**src/rtl/l2cache_plru_tree.sv**
```systemverilog
// Tree-PLRU victim selector for the L2: WAY-1 tree bits per set, invalid-way priority,
// registered victim with same-cycle update forwarding. Way locking enabled by L2_PLRU_LOCK_EN.
module l2cache_plru_tree #(
   parameter int SET_W = 4,
   parameter int WAY   = 4,
   parameter int WAY_W = 2
) (
   input  logic             clk,
   input  logic             rstn,
   input  logic             lkp_valid,
   input  logic [SET_W-1:0] lkp_set,
   input  logic [WAY-1:0]   lkp_vmask,
`ifdef L2_PLRU_LOCK_EN
   input  logic [WAY-1:0]   lkp_lock,
`endif
   input  logic             upd_valid,
   input  logic [SET_W-1:0] upd_set,
   input  logic [WAY_W-1:0] upd_way,
   output logic             vic_valid,
   output logic [WAY_W-1:0] vic_way,
   output logic             vic_fail
);

   localparam int SETS = 1 << SET_W;

   // Handshake: lkp_valid is sampled at a rising edge; vic_valid pulses for exactly the next
   // cycle with vic_way/vic_fail. No backpressure, so a new lookup may be issued every cycle.

   logic [WAY-2:0]   r_tree [SETS];
   logic             r_vic_valid;
   logic [WAY_W-1:0] r_vic_way;

   logic [WAY-1:0]   w_lock;
   logic             w_fwd_hit;
   logic [WAY-2:0]   w_cur_tree;
   logic [WAY-2:0]   w_sel_tree;
   logic [WAY-1:0]   w_elig_inv;
   logic             w_inv_found;
   logic [WAY_W-1:0] w_inv_way;
   logic [WAY_W-1:0] w_walk_way;
   logic             w_all_locked;
   logic [WAY_W-1:0] w_next_way;

   // Every node on the path to w is made to point at the other subtree.
   function automatic logic [WAY-2:0] f_update(input logic [WAY-2:0] t,
                                               input logic [WAY_W-1:0] w);
      logic [WAY-2:0] r;
      logic           b;
      int             node;
      r    = t;
      node = 0;
      for (int l = 0; l < WAY_W; l++) begin
         b       = w[WAY_W-1-l];
         r[node] = ~b;
         node    = 2 * node + 1 + int'(b);
      end
      return r;
   endfunction

   // Walk from the root; a subtree whose leaves are all locked is skipped for its sibling.
   function automatic logic [WAY_W-1:0] f_walk(input logic [WAY-2:0] t,
                                               input logic [WAY-1:0] lock);
      logic [WAY_W-1:0] path;
      logic             dir;
      logic             all_lk;
      int               node;
      int               sh;
      path = '0;
      node = 0;
      for (int l = 0; l < WAY_W; l++) begin
         dir               = t[node];
         path[WAY_W-1-l]   = dir;
         sh                = WAY_W - 1 - l;
         all_lk            = 1'b1;
         for (int w = 0; w < WAY; w++) begin
            if (((w >> sh) == (int'(path) >> sh)) && !lock[w]) all_lk = 1'b0;
         end
         if (all_lk) begin
            dir             = ~dir;
            path[WAY_W-1-l] = dir;
         end
         node = 2 * node + 1 + int'(dir);
      end
      return path;
   endfunction

`ifdef L2_PLRU_LOCK_EN
   assign w_lock = lkp_lock;
`else
   assign w_lock = '0;
`endif

   assign w_fwd_hit    = upd_valid && (upd_set == lkp_set);
   assign w_cur_tree   = r_tree[lkp_set];
   assign w_sel_tree   = w_fwd_hit ? f_update(w_cur_tree, upd_way) : w_cur_tree;
   assign w_elig_inv   = ~lkp_vmask & ~w_lock;
   assign w_all_locked = &w_lock;
   assign w_walk_way   = f_walk(w_sel_tree, w_lock);

   always_comb begin
      w_inv_found = 1'b0;
      w_inv_way   = '0;
      for (int w = WAY - 1; w >= 0; w--) begin
         if (w_elig_inv[w]) begin
            w_inv_found = 1'b1;
            w_inv_way   = WAY_W'(w);
         end
      end
   end

   always_comb begin
      w_next_way = w_walk_way;
      if (w_inv_found)       w_next_way = w_inv_way;
      else if (w_all_locked) w_next_way = '0;
   end

   always_ff @(posedge clk or negedge rstn) begin
      if (!rstn) begin
         for (int s = 0; s < SETS; s++) r_tree[s] <= '0;
         r_vic_valid <= 1'b0;
         r_vic_way   <= '0;
      end else begin
         if (upd_valid) r_tree[upd_set] <= f_update(r_tree[upd_set], upd_way);
         r_vic_valid <= lkp_valid;
         if (lkp_valid) r_vic_way <= w_next_way;
      end
   end

   assign vic_valid = r_vic_valid;
   assign vic_way   = r_vic_way;

`ifdef L2_PLRU_LOCK_EN
   logic r_vic_fail;
   always_ff @(posedge clk or negedge rstn) begin
      if (!rstn)          r_vic_fail <= 1'b0;
      else if (lkp_valid) r_vic_fail <= w_all_locked && !w_inv_found;
   end
   assign vic_fail = r_vic_fail;
`else
   assign vic_fail = 1'b0;
`endif

endmodule

```
**config.mk**
```make
export PLATFORM = ihp-sg13g2
export DESIGN_NAME = l2cache_plru_tree
export DESIGN_NICKNAME = d
export VERILOG_FILES = /design/src/rtl/l2cache_plru_tree.sv
export SDC_FILE = /design/constraint.sdc
export NUM_CORES = 1
export LEC_CHECK = 0
export BUFFER_PORTS_ARGS = -buffer_cell sg13g2_buf_4
export CAP_MARGIN = 20
export CORE_MARGIN = 17
export CORE_UTILIZATION = 51
export CTS_BUF_LIST = sg13g2_buf_8
export DETAILED_ROUTE_END_ITERATION = 10
export PLACE_DENSITY = 0.74
export SETUP_SLACK_MARGIN = 0.2
export SYNTH_ARGS = -nofsm -noshare
export SYNTH_HDL_FRONTEND = slang
export SYNTH_SLANG_ARGS = --single-unit
```
**constraint.sdc**
```tcl
create_clock -name clk -period 1.9 [get_ports clk]
set_input_delay 0 -clock clk [delete_from_list [all_inputs] [get_ports clk]]
set_output_delay 0 -clock clk [all_outputs]
set_load 0.02 [all_outputs]
```
* Word level (Yosys, flattened, before mapping)
Cells that the tools add are included.
** Word-level totals
- Register bits after elaboration :: 51
- Bits in latches :: 0
- Memory bits (writable) :: 0
- ROM bits :: 0
- Input port bits :: 18
- Output and inout port bits :: 4
- Logic and storage cells :: 76
- Memories :: 0
** Cells by class
- Add/sub/neg operators :: 2
- $mul :: 0
- Div/mod/pow operators :: 0
- $lt $le $gt $ge :: 6
- Equality and inequality tests :: 4
- Shift-type cells :: 0
- Muxes and demuxes :: 34
- Bitwise operators :: 7
- Reductions and logical operators :: 5
** Operators by type and width (number)
- $logic_not 32->1 :: 2
- $bwmux 48 :: 1
- $bmux 3 s4 :: 2
- $mux 3 :: 6
- $mux 1 :: 15
- $demux 3 s4 :: 1
- $ge 5x5->1 const B :: 2
- $mux 2 :: 5
- $not 4->5 :: 2
- $bwmux 3 :: 2
- $lt 2x3->1 const B :: 2
- $lt 5x1->1 const B :: 1
- $add 1x1->2 const A :: 2
- $eq 2x2->1 const A :: 2
- $eq 4x4->1 :: 1
- $not 1->1 :: 4
- $not 4->4 :: 1
- $logic_and 1x1->1 :: 3
- $bmux 1 s2 :: 1
- $demux 1 s2 :: 1
- $eq 1x2->1 const A :: 1
- $ge 2x1->1 const B :: 1

* Logic depth before layout (Yosys ltp)
Gate-level depths: netlist of run 1.
- Depth after elaboration :: 22
- Depth in mapped cells :: 9
- Depth with buffers taken out :: 5

* Least setup slack after synthesis of run 1
Ideal clock, no wire load.
- Kind :: reg2reg
- Start :: register r_tree[2] (netlist bit)
- End :: register r_tree[26] (netlist bit)
- Setup time :: 0.122 ns
- Arrival :: 0.893 ns
- Required time :: 1.778 ns
- Setup slack :: 0.885 ns
- Stages on the path, launching flop included :: 8
- Path buffers :: 2
- Period minus slack after synthesis :: 1.015 ns
- Cells stage by stage :: dfrbpq_1 > mux4_1 > mux4_1 > nand2_1 > o21ai_1 > buf_4 > buf_8 > mux2_1
** Between the ends
- Longest elaborated chain between the ends :: 5
** Ends and longest elaborated chain
- from (decl) :: line 29 : logic [WAY-2:0] r_tree [SETS];
- from (signal, indexed assignment) :: line 123 : if (upd_valid) r_tree[upd_set] <= f_update(r_tree[upd_set], upd_way);
- $bmux 3 s4 :: line 123
- $mux 3 (not written as such) (2 in a row) :: line 123
- $bwmux 3 :: line 54 : r[node] = ~b;
- $bwmux 48 :: line 123
No other way between the ends. The select of a mux whose other input is x is not followed.
A chain may end at the register's enable or synchronous reset.

* Final worst setup path of run 1
- Start :: input port upd_set[0]
- End :: register r_tree[46] (netlist bit)
** Between the ends
- Longest elaborated chain between the ends :: 6
- Elaborated cells between the ends (all ways) :: 11
- Classes of those cells :: 2 x order compare; 7 x mux; 1 x bitwise; 1 x reduce/logical
** Ends and longest elaborated chain
- from (decl) :: line 17 : input logic [SET_W-1:0] upd_set,
- $not 4->5 (not written as such) * :: line 123
- $ge 5x5->1 (not written as such), or another cell as far along :: line 123
- $logic_and 1x1->1 (not written as such) or $mux 3 (tied branches) :: line 123
- $mux 3 (not written as such) :: line 123
- $demux 3 s4 or $bwmux 3 (tied branches) :: line 123, 54
- $bwmux 48 * :: line 123
Mark *: on every way between the ends. The rest lies on a longest branch, timed or not. The select of a mux whose other input is x is not followed.

==> results of run 1 <==
## power by group through the flow
stage          combinational, uW  clock [uW]  sequential [uW]
2_1_floorplan                380           0             1880
3_3_place_gp                 449           0             1920
3_5_place_dp                 462           0             1930
4_1_cts                      468         618             1920
5_1_grt                      503         660             1940
6_report                     467         610             1920
## flip-flops by register name, summed over array words and instances (netlist names)
| name | flops |
|---|---|
| vic_way | 2 |
| r_tree | 48 |
| vic_valid | 1 |
## what timing repair did
item | in CTS | in global routing
hold buffers | 1 | 0
endpoints found under the hold margin | 2 | 0
gates resized for setup | 0 | 0
## cells by family after synthesis
| kind of cell | after synthesis | synth area share |
|---|---|---|
| AO/OA/AOI/OAI | 9 | 0.0185 |
| XOR/XNOR | 4 | 0.0114 |
| buffers and inverters | 17 | 0.0545 |
| flip-flops | 51 | 0.490 |
| multiplexers | 72 | 0.350 |
| other | 1 | 0.00142 |
| AND/OR/NAND/NOR | 44 | 0.0737 |
## cells in the mapped netlist
| master | instances |
|---|---|
| nor2b_1 | 1 |
| o21ai_1 | 6 |
| xnor2_1 | 4 |
| inv_2 | 1 |
| buf_2 | 2 |
| nand2_1 | 10 |
| a221oi_1 | 2 |
| or2_1 | 1 |
| nand3b_1 | 2 |
| buf_1 | 3 |
| mux2_1 | 48 |
| nor2_1 | 14 |
| nor3_1 | 4 |
| mux4_1 | 24 |
| and2_1 | 2 |
| dfrbpq_1 | 51 |
| tielo | 1 |
| buf_16 | 2 |
| a22oi_1 | 1 |
| nand3_1 | 2 |
| inv_1 | 2 |
| or3_1 | 3 |
| nand2b_1 | 4 |
| buf_8 | 3 |
| buf_4 | 4 |
| nand4_1 | 1 |
## final cells by class
cell class              count  area, sq um
repair buffers             41          452
inverters                   3         18.1
fillers                   443         3860
clock inverters             5         27.2
clock buffers               9          212
tie cells                   1         7.26
multi-input cells         129         2310
flip-flops and latches     51         2500
## path summary, 6_finish.rpt
kind                            slack, ns  depth (start not counted)    endpoint        from
worst max-delay path                 0.74                          8  r_tree[46]  upd_set[0]
worst max register to register       0.74                          6  r_tree[46]  r_tree[25]
max in group asynchronous            1.35                          3  r_tree[24]        rstn
min in group asynchronous            0.24                          2  r_tree[39]        rstn
worst min register to register       0.29                          2  r_tree[36]  r_tree[36]
worst min-delay path                 0.03                          2  r_tree[36]  upd_way[1]
## per-layer routing
| layer | wire [um] | track usage |
|---|---|---|
| Metal3 | 3840 | 0.106 |
| Metal5 | 0 | 0 |
| Metal2 | 4560 | 0.178 |
| Metal4 | 255 | 0 |
## metrics by stage
| step | setup slack (ns) | instances | hold slack [ns] | total power (uW) |
|---|---|---|---|---|
| global route | 0.647 | 239 | 0.0252 | 3100 |
| CTS | 0.742 | 239 | 0.0230 | 3000 |
| detailed placement | 0.572 | 224 | 0.109 | 2390 |
| global placement | 0.601 | 224 | 0.109 | 2370 |
| floorplan | 0.885 | 198 | 0.0322 | 2260 |
| finish | 0.739 | 239 | 0.0285 | 2990 |
==> run summary, run 1 <==
The switching portion of total power is 0.183. The die is 134 um tall. The number of antenna violations at the first check in global routing came out at 0. The instance area after placement was 5270 sq um; the total global-route track usage was 0.0690. For the part of the Yosys area used for sequential elements, the log shows 0.490. The critical path goes through buf_4, buf_1, mux4_1, mux4_1, nand2_1, o21ai_1, buf_1, mux2_1. The largest single stage delay on the critical path is 0.28 ns. For the post-detailed-route DRC marker count, the log shows 0. The leading cell type in the layout, fill and taps excluded is dfrbpq_1. The first detailed-routing pass ran for 4 iterations.

The logs give 0.17 ns for the worst-skew pair later-pin latency and 51 for the CTS sink count. The number of different library cells used by synthesis comes to 26. Required time reported for the critical path endpoint: 1.95 ns. The number of well taps was 0; the final-report max-slew violation count was 0. The longest clock path from root to sink contains 2 buffers.

Number of global-route vias before repair: 1879. The critical path is of the in2reg type. The sum of buffers and inverters on the critical path is 3, and the cell area after synthesis is 5100 sq um. For the max-fanout violation count, the log shows 0. For the total length of routed wires, the log shows 8650 um.

The flow ran to the end, and the final reports show no timing, DRC or antenna violations. Once layout is done, the placed cells without fillers occupy 5530 sq um. The count of input and output buffers came out at 20.

Setup repair after global routing left no endpoint under its margin. Clock-pin slew was measured on the worst setup and hold paths at 0.03 ns. In this run the power spent charging and discharging nets is 547 uW. Across the routed clock network, the largest skew measured is 0.00377 ns. STA classifies the critical path startpoint as an input pin.

The worst-path maximum fanout is 8. For the maximum clock frequency, the log shows 0.861 GHz. The cell at the root of the clock tree was buf_8.

The run gives 0.640 as the sequential power share. The final clock period utilization by the worst path was 0.611; the final estimated routing congestion in global placement was 0.481. The total setup buffers inserted after CTS is 0, and the area of the die is 17900 sq um. The remaining number of nets flagged by the antenna check after routing is 0, and the slew of the pin with the lowest slew margin is 0.390 ns.

After detailed routing, the average wire length per cell comes to 36.2 um. 22 I/O pins were placed. In this run the worst hold path is classified as in2reg. Internal power: 2450 uW. The analysis attributes to cell leakage a power of 0.284 uW. The final route contains 1756 vias.

For the final routed database, the setup TNS stands at 0 ns. Post-synthesis cell type with the largest combined area: dfrbpq_1. The arrival time at the worst endpoint is 1.21 ns. The tools report the number of buffers created by CTS as 9.

Setup violations remaining at the end of the flow were counted as 0. After technology mapping, the gate count stands at 198. The wire-length estimate of the detail-placed layout is 6860 um. The final hold violation count is 0.

The slowest stage of the critical path belongs to the cell mux4_1. For the initial core utilization, the log shows 0.543. The worst setup path is captured at a flip-flop. The library cells used most frequently in the layout, excluding fill and tap cells, are 51 x dfrbpq_1, 48 x mux2_1, 24 x mux4_1, 20 x buf_4, 20 x buf_1. The logs give 0.156 for the combinational share of power and 9390 sq um for the placeable core region. Count of synthesis-stage warnings from yosys: 1. The time the final worst path needs with I/O delays and setup was 1.16 ns; the horizontal die dimension was 134 um. The post-detailed-route via-to-cell ratio came out at 7.35.

The cell family contributing the most delay on the critical path is multiplexers. The run gives 9 as the maximum number of pins on one net before global-route repair. The clock network power share came out at 0.204. Worst relative slew slack: 0.845.

Signed area change from the synthesized netlist to the final layout: 8.47%. The number of nets produced by synthesis came out at 216. Fraction of layout instances using a drive strength above 1: 0.126. The power density of the placed cells is 541 nW/um^2.

VDD sags by at most 7370 uV. The number of core rows was 25. After synthesis, the mean cell area works out to 25.7 sq um. Yosys attributes the largest share of cell area to dfrbpq_1 49%, mux4_1 18%, mux2_1 17%. TritonCTS built the clock tree.

The area share of the largest cell type after synthesis is 0.490, and the number of violations reported at the end of detailed-routing iteration 0 is 89. Max-cap violations in this run came to 0. The final standard cell utilization of the core was 0.589.

The first global-routing pass estimated 13500 um of wire. The run gives 254 as the total number of nets in the final design. The H-tree was split into 3 levels. Synthesis inferred 51 register bits. The logs give 0 for the total inserted antenna cells and 0 for the sum of overflow across all layers after global routing.
Note: power is estimated with default switching activity, not from simulation.
==> run 2, diff against run 1 <==
Clock period 1.9 ns to 1.2 ns, I/O delays scaled along.
==> run 2 against run 1 <==
  * Combinational power up 83%
  * Routed wire length up 9.9%
  * First-iteration DRC count up 25%
  * Non-clock buffer count up 26
  * Via count up 11%
  * Clock skew up 0.00051 ns
  * Clock power up 62%
==> run summary, run 2 (same netlist as run 1, synthesis figures left out) <==
The run finished with clean final reports. The tools report the final standard cell utilization of the core as 0.622 (was 0.589). The depth of the most critical reg-to-reg path works out to 6 (unchanged).

The iteration count of the initial detailed-routing pass is 4 (unchanged), and the number of buffers on the longest clock path is 2 (unchanged). Cell chain of the critical path: mux4_1, mux4_1, nand2_1, o21ai_1, buf_4, mux2_1 (was buf_4, buf_1, mux4_1, mux4_1, nand2_1, o21ai_1, buf_1, mux2_1). Post-detailed-route via-to-cell ratio: 7.33 (was 7.35). The I/O pin count was 22 (unchanged). The final setup violation count was 0 (unchanged). The maximum number of pins on one net before global-route repair is 9 (unchanged). The gate family responsible for the most delay along the worst path is multiplexers (unchanged).

The total length of routed wires was 9510 um (was 8650 um). The count of input and output buffers was 20 (unchanged); the number of antenna violations at the first check in global routing was 0 (unchanged). Max-cap check violation count: 0 (unchanged). Leading cell type in the layout, fill and taps excluded: mux2_1 (was dfrbpq_1). Power density of the placed cells: 842 nW/um^2 (was 541 nW/um^2). The signed area change from the synthesized netlist to the final layout was 14.6% (was 8.47%).

For this run, the top clock speed supported by timing is 0.896 GHz. TritonCTS built the clock tree. The fraction of layout instances using a drive strength above 1 is 0.249 (was 0.126). The slew of the pin with the lowest slew margin is 0.309 ns (was 0.390 ns). The worst-path maximum fanout is 8 (unchanged). The logs give 1942 (was 1756) for the total number of vias and 0 ns (unchanged) for the total negative slack. Cell with the biggest individual delay on the critical path: dfrbpq_1 (was mux4_1).

The run gives 0 (unchanged) as the sum of overflow across all layers after global routing. The register with the most flip-flops is r_tree (unchanged). The average wire length per cell after detail routing works out to 35.9 um (was 36.2 um). The tools report the max-fanout violation count as 0 (unchanged). The arrival time at the worst endpoint was 1.17 ns (was 1.21 ns); the number of buffers created by CTS was 9 (unchanged).

Total number of nets in the final design: 280 (was 254). The beginning of the worst hold path is upd_way[1] (unchanged). The number of cells on the worst hold path is 2 (unchanged), and the final estimated routing congestion in global placement is 0.455 (was 0.481). The tools report the reg-to-reg endpoint as r_tree[38] (was r_tree[46]). The type of the worst setup path is reg2reg (was in2reg). The critical register-to-register path startpoint is r_tree[44] (was r_tree[25]). The tools report the number of core rows as 25 (unchanged).

The remaining number of nets flagged by the antenna check after routing was 0 (unchanged); the flip-flop count of the largest register, all copies and words added was 48 (unchanged). The number of violations reported at the end of detailed-routing iteration 0 is 111 (was 89). The logs give 0.543 (unchanged) for the initial core utilization and 14700 um (was 13500 um) for the first-pass GRT wire length. In this design, the critical path's most frequently occurring cell is mux4_1. The worst stage delay on the critical path came out at 0.21 ns (was 0.28 ns). The sum of buffers and inverters on the critical path is 1 (was 3), and the CTS sink count is 51 (unchanged). The final clock period utilization by the worst path is 0.930, and the register-to-register setup slack is 0.08 ns (was 0.74 ns). Commonest cells after routing, fill and taps aside: 48 x mux2_1, 37 x buf_1, 27 x dfrbpq_2, 25 x buf_4 (was 51 x dfrbpq_1, 48 x mux2_1, 24 x mux4_1, 20 x buf_4, 20 x buf_1). For the total global-route track usage, the log shows 0.0752 (was 0.0690).

Number of well taps: 0 (unchanged). The run gives 7110 um (was 6860 um) as the post-DP HPWL. The tools report the type of origin of the critical path as a flip-flop (was an input pin). The tools report the worst relative slew slack as 0.877 (was 0.845).

The type of the most critical hold path was in2reg (unchanged). The horizontal die dimension works out to 134 um (unchanged). The tools report the final hold violation count as 0 (unchanged). The tools report the critical path endpoint category as a flip-flop (unchanged).

Cell at the root of the clock tree: buf_8 (unchanged). The tools report the worst-skew pair later-pin latency as 0.18 ns (was 0.17 ns). The worst path needs 1.12 ns of the cycle, external delays included. For the required time reported for the critical path endpoint, the log shows 1.25 ns (was 1.95 ns). The logs give 2067 (was 1879) for the number of global-route vias before repair and 0 (unchanged) for the total inserted antenna cells. The worst IR drop on VDD came out at 3660 uV (was 7370 uV). Worst hold path endpoint: r_tree[45] (was r_tree[36]). The placeable core region was 9390 sq um (unchanged).

For the post-detailed-route DRC marker count, the log shows 0 (unchanged). Setup repair after global routing could not meet its margin everywhere. The die span in y is 134 um (unchanged), and the clock-pin slew reported for the worst setup and hold paths after clock tree synthesis is 0.03 ns (about the same). The run gives 0.00429 ns (was 0.00377 ns) as the clock tree skew after final layout.

The area of the die came out at 17900 sq um (unchanged). The tools report the final-report max-slew violation count as 0 (unchanged). The depth of the CTS H-tree was 3 (unchanged); the leakage power was 0.264 uW (was 0.284 uW).
-- run 2: area by class of cell --
cell class | count | area [sq um]
Tie cell | 1 | 7.26
Fill cell | 446 | 3550
Clock inverter | 5 | 27.2
Clock buffer | 9 | 212
Timing Repair Buffer | 67 | 713
Inverter | 3 | 18.1
Sequential cell | 51 | 2550
Multi-Input combinational cell | 129 | 2310
-- run 2: through the flow --
stage	cells	hold slack (ns)	power, uW	cell area (sq um)	setup slack, ns
6_report	265	0.0289	4920	5840	0.0844
2_1_floorplan	198	0.0322	3580	5100	0.191
4_1_cts	261	0.0213	4880	5780	0.134
5_1_grt	265	0.0248	5090	5840	0.0406
3_5_place_dp	235	0.111	3800	5400	0.0197
3_3_place_gp	235	0.108	3760	5400	0.0419
-- run 2: routing by layer --
metal	track usage	wire length (um)
Metal4	0.00236	284
Metal2	0.188	4990
Metal5	0	0
Metal3	0.119	4230
-- run 2: timing repair --
item,4_1_cts,5_1_grt
pin swaps,1,2
setup endpoints to repair,33,34
endpoints found under the hold margin,2,0
gates resized for setup,27,8
hold buffers,1,0
setup buffers,11,4
-- run 2: worst max path at each step --
| stage | cells past startpoint | startpoint | to | slack (ns) |
|---|---|---|---|---|
| 2_1_floorplan | 7 | r_tree[2] | r_tree[26] | 0.19 |
| 3_3_place_gp | 8 | upd_set[0] | r_tree[22] | 0.04 |
| 3_5_place_dp | 8 | upd_set[0] | r_tree[16] | 0.02 |
| 4_1_cts | 6 | r_tree[2] | r_tree[32] | 0.13 |
| 5_1_grt | 6 | r_tree[29] | r_tree[38] | 0.04 |
| 6_report | 6 | r_tree[44] | r_tree[38] | 0.08 |
-- run 2: power breakdown --
| part | switching [uW] | internal (uW) |
|---|---|---|
| logic | 322 | 532 |
| clock network | 426 | 564 |
| registers | 184 | 2890 |
| total | 932 | 3980 |
==> run 3, diff against run 2 <==
Settings changed: RECOVER_POWER set to 50.
==> run 3 against run 2 <==
  * First-iteration DRC count increased by 12%
  * Clock-buffer cell count unchanged
  * Non-clock buffer count unchanged
  * Routed wire length about the same
  * Core utilization decreased by 0.41 points
  * Register-to-register slack about the same
  * Critical path depth unchanged
==> run summary, run 3 (same netlist as run 1, synthesis figures left out) <==
The first-pass GRT wire length is 14700 um (unchanged). The maximum clock frequency came out at 0.892 GHz (was 0.896 GHz). The average wire length per cell after detail routing was 35.8 um (was 35.9 um); the number of antenna violations at the first check in global routing was 0 (unchanged). The register with the most flip-flops was r_tree (unchanged). The initial core utilization is 0.543 (unchanged). The number of well taps was 0 (unchanged).

TritonCTS built the clock tree. The number of inserted filler cells in the final layout was 448 (was 446); the area of the die was 17900 sq um (unchanged). The run gives 9 (unchanged) as the number of buffers created by CTS. Signed area change from the synthesized netlist to the final layout: 13.8% (was 14.6%). Commonest cells after routing, fill and taps aside: 48 x mux2_1, 43 x buf_1, 27 x dfrbpq_2, 24 x mux4_1, 24 x dfrbpq_1 (was 48 x mux2_1, 37 x buf_1, 27 x dfrbpq_2, 25 x buf_4).

The number of buffers on the longest clock path came out at 2 (unchanged). The total negative slack was 0 ns (unchanged); the final hold violation count was 0 (unchanged). The tools report the iteration count of the initial detailed-routing pass as 4 (unchanged).

The logs give 0.00425 ns (was 0.00429 ns) for the clock tree skew after final layout and 1954 (was 1942) for the total number of vias. The maximum number of pins on one net before global-route repair was 9 (unchanged); the slew of the pin with the lowest slew margin was 0.314 ns (was 0.309 ns). The run gives 1.18 ns (was 1.17 ns) as the arrival time at the worst endpoint. The tools report the length of routed wiring on Metal2 as 4930 um (was 4990 um). The run finished with clean final reports. The max-cap check violation count was 0 (unchanged). The time the final worst path needs with I/O delays and setup is 1.12 ns (about the same), and the CTS sink count is 51 (unchanged). The total number of nets in the final design is 280 (unchanged), and the final setup violation count is 0 (unchanged). For the final-report max-slew violation count, the log shows 0 (unchanged). The final clock period utilization by the worst path came out at 0.935 (was 0.930). For the number of global-route vias before repair, the log shows 2067 (unchanged). The type of origin of the critical path is a flip-flop (unchanged). The fraction of layout instances using a drive strength above 1 works out to 0.226 (was 0.249).

The tools report the remaining number of nets flagged by the antenna check after routing as 0 (unchanged). The filler-free cell count of the finished design is 265 (unchanged). Setup repair after global routing could not meet its margin everywhere. The number of violations reported at the end of detailed-routing iteration 0 is 124 (was 111). Count of input and output buffers: 20 (unchanged).

The worst relative slew slack was 0.875 (was 0.877). Cell at the root of the clock tree: buf_8 (unchanged). The worst-path maximum fanout came out at 8 (unchanged). Horizontal die dimension: 134 um (unchanged).

The logs give 3660 uV (about the same) for the worst IR drop on VDD and 0.18 ns (about the same) for the worst-skew pair later-pin latency. The post-DP HPWL is 7110 um (unchanged). Depth of the CTS H-tree: 3 (unchanged). The type of the most critical hold path was in2reg (unchanged).

The flip-flop count of the largest register, all copies and words added came out at 48 (unchanged). For the total length of routed wires, the log shows 9500 um (was 9510 um). The run gives 0.0752 (unchanged) as the total global-route track usage. Leading cell type in the layout, fill and taps excluded: mux2_1 (unchanged). The clock-pin slew reported for the worst setup and hold paths after clock tree synthesis was 0.03 ns (about the same); the instance count after placement with tap cells included was 235 (unchanged). The total length of routed Metal3 wires is 4210 um (was 4230 um). The type of the worst setup path was reg2reg (unchanged).

The tools report the sum of Metal4 wire segment lengths after detailed routing as 365 um (was 284 um). Max-fanout violation count: 0 (unchanged). For the number of core rows, the log shows 25 (unchanged). The run gives 0 (unchanged) as the sum of overflow across all layers after global routing. The power density of the placed cells came out at 845 nW/um^2 (was 842 nW/um^2).

The post-detailed-route DRC marker count is 0 (unchanged), and the post-detailed-route via-to-cell ratio is 7.37 (was 7.33). The total inserted antenna cells was 0 (unchanged). The run gives 1.26 ns (was 1.25 ns) as the required time reported for the critical path endpoint.

Die span in y: 134 um (unchanged). The tools report the leakage power as 0.265 uW (was 0.264 uW). The I/O pin count was 22 (unchanged). The tools report the critical path endpoint category as a flip-flop (unchanged).

The final estimated routing congestion in global placement was 0.455 (unchanged); the placeable core region was 9390 sq um (unchanged).
## run 3: worst paths after layout
path / startpoint / slack, ns / end / cells past startpoint
max: r_tree[38] / 0.08 / r_tree[38] / 6
min: upd_way[1] / 0.03 / r_tree[36] / 2
max reg2reg: r_tree[38] / 0.08 / r_tree[38] / 6
min reg2reg: r_tree[36] / 0.30 / r_tree[36] / 2
max in group asynchronous: rstn / 0.48 / r_tree[34] / 3
min in group asynchronous: rstn / 0.18 / r_tree[22] / 1
## run 3: where the power goes
group / internal (uW) / switching, uW
clock network: 564 / 424
logic: 525 / 320
registers: 2890 / 183
## run 3: metal layers
layer   vias up  track usage  share of wire
Metal4        0      0.00236          0.038
Metal2      948        0.188           0.52
Metal3       70        0.119           0.44
Metal5        -            0              0
Metal1      936            -              -
## run 3: repair_timing
| action | CTS | global route |
|---|---|---|
| endpoints found under the hold margin | 2 | 0 |
| pin swaps | 1 | 2 |
| endpoints found under the setup margin | 33 | 34 |
| setup buffers | 11 | 4 |
| gates cloned | 0 | 0 |
| resized for setup | 27 | 8 |
| hold buffers | 1 | 0 |
## run 3: worst max-delay path, stage by stage (launching register included)
cell and delay (ns):
dfrbpq_1 0.20, mux4_1 0.18, mux4_1 0.16, nand2_1 0.07, o21ai_1 0.09, buf_4 0.17, mux2_1 0.11
## run 3: cell type report
cell class	instances	area [sq um]	area share
repair buffers	67	675	0.116
clock inverters	5	27.2	0.00469
flip-flops and latches	51	2550	0.439
inverters	3	18.1	0.00313
clock buffers	9	212	0.0366
multi-input cells	129	2310	0.399
tie cells	1	7.26	0.00125
## run 3: stage by stage
stage	setup WS (ns)	power [uW]	utilization	cell area (sq um)	hold slack, ns
after floorplan	0.191	3580	-	5100	0.0322
after global placement	0.0419	3760	0.575	5400	0.108
after detailed placement	0.0197	3800	0.575	5400	0.111
after CTS	0.134	4880	0.616	5780	0.0213
after global routing	0.0406	5090	0.618	5800	0.0248
final	0.0784	4900	0.618	5800	0.0257
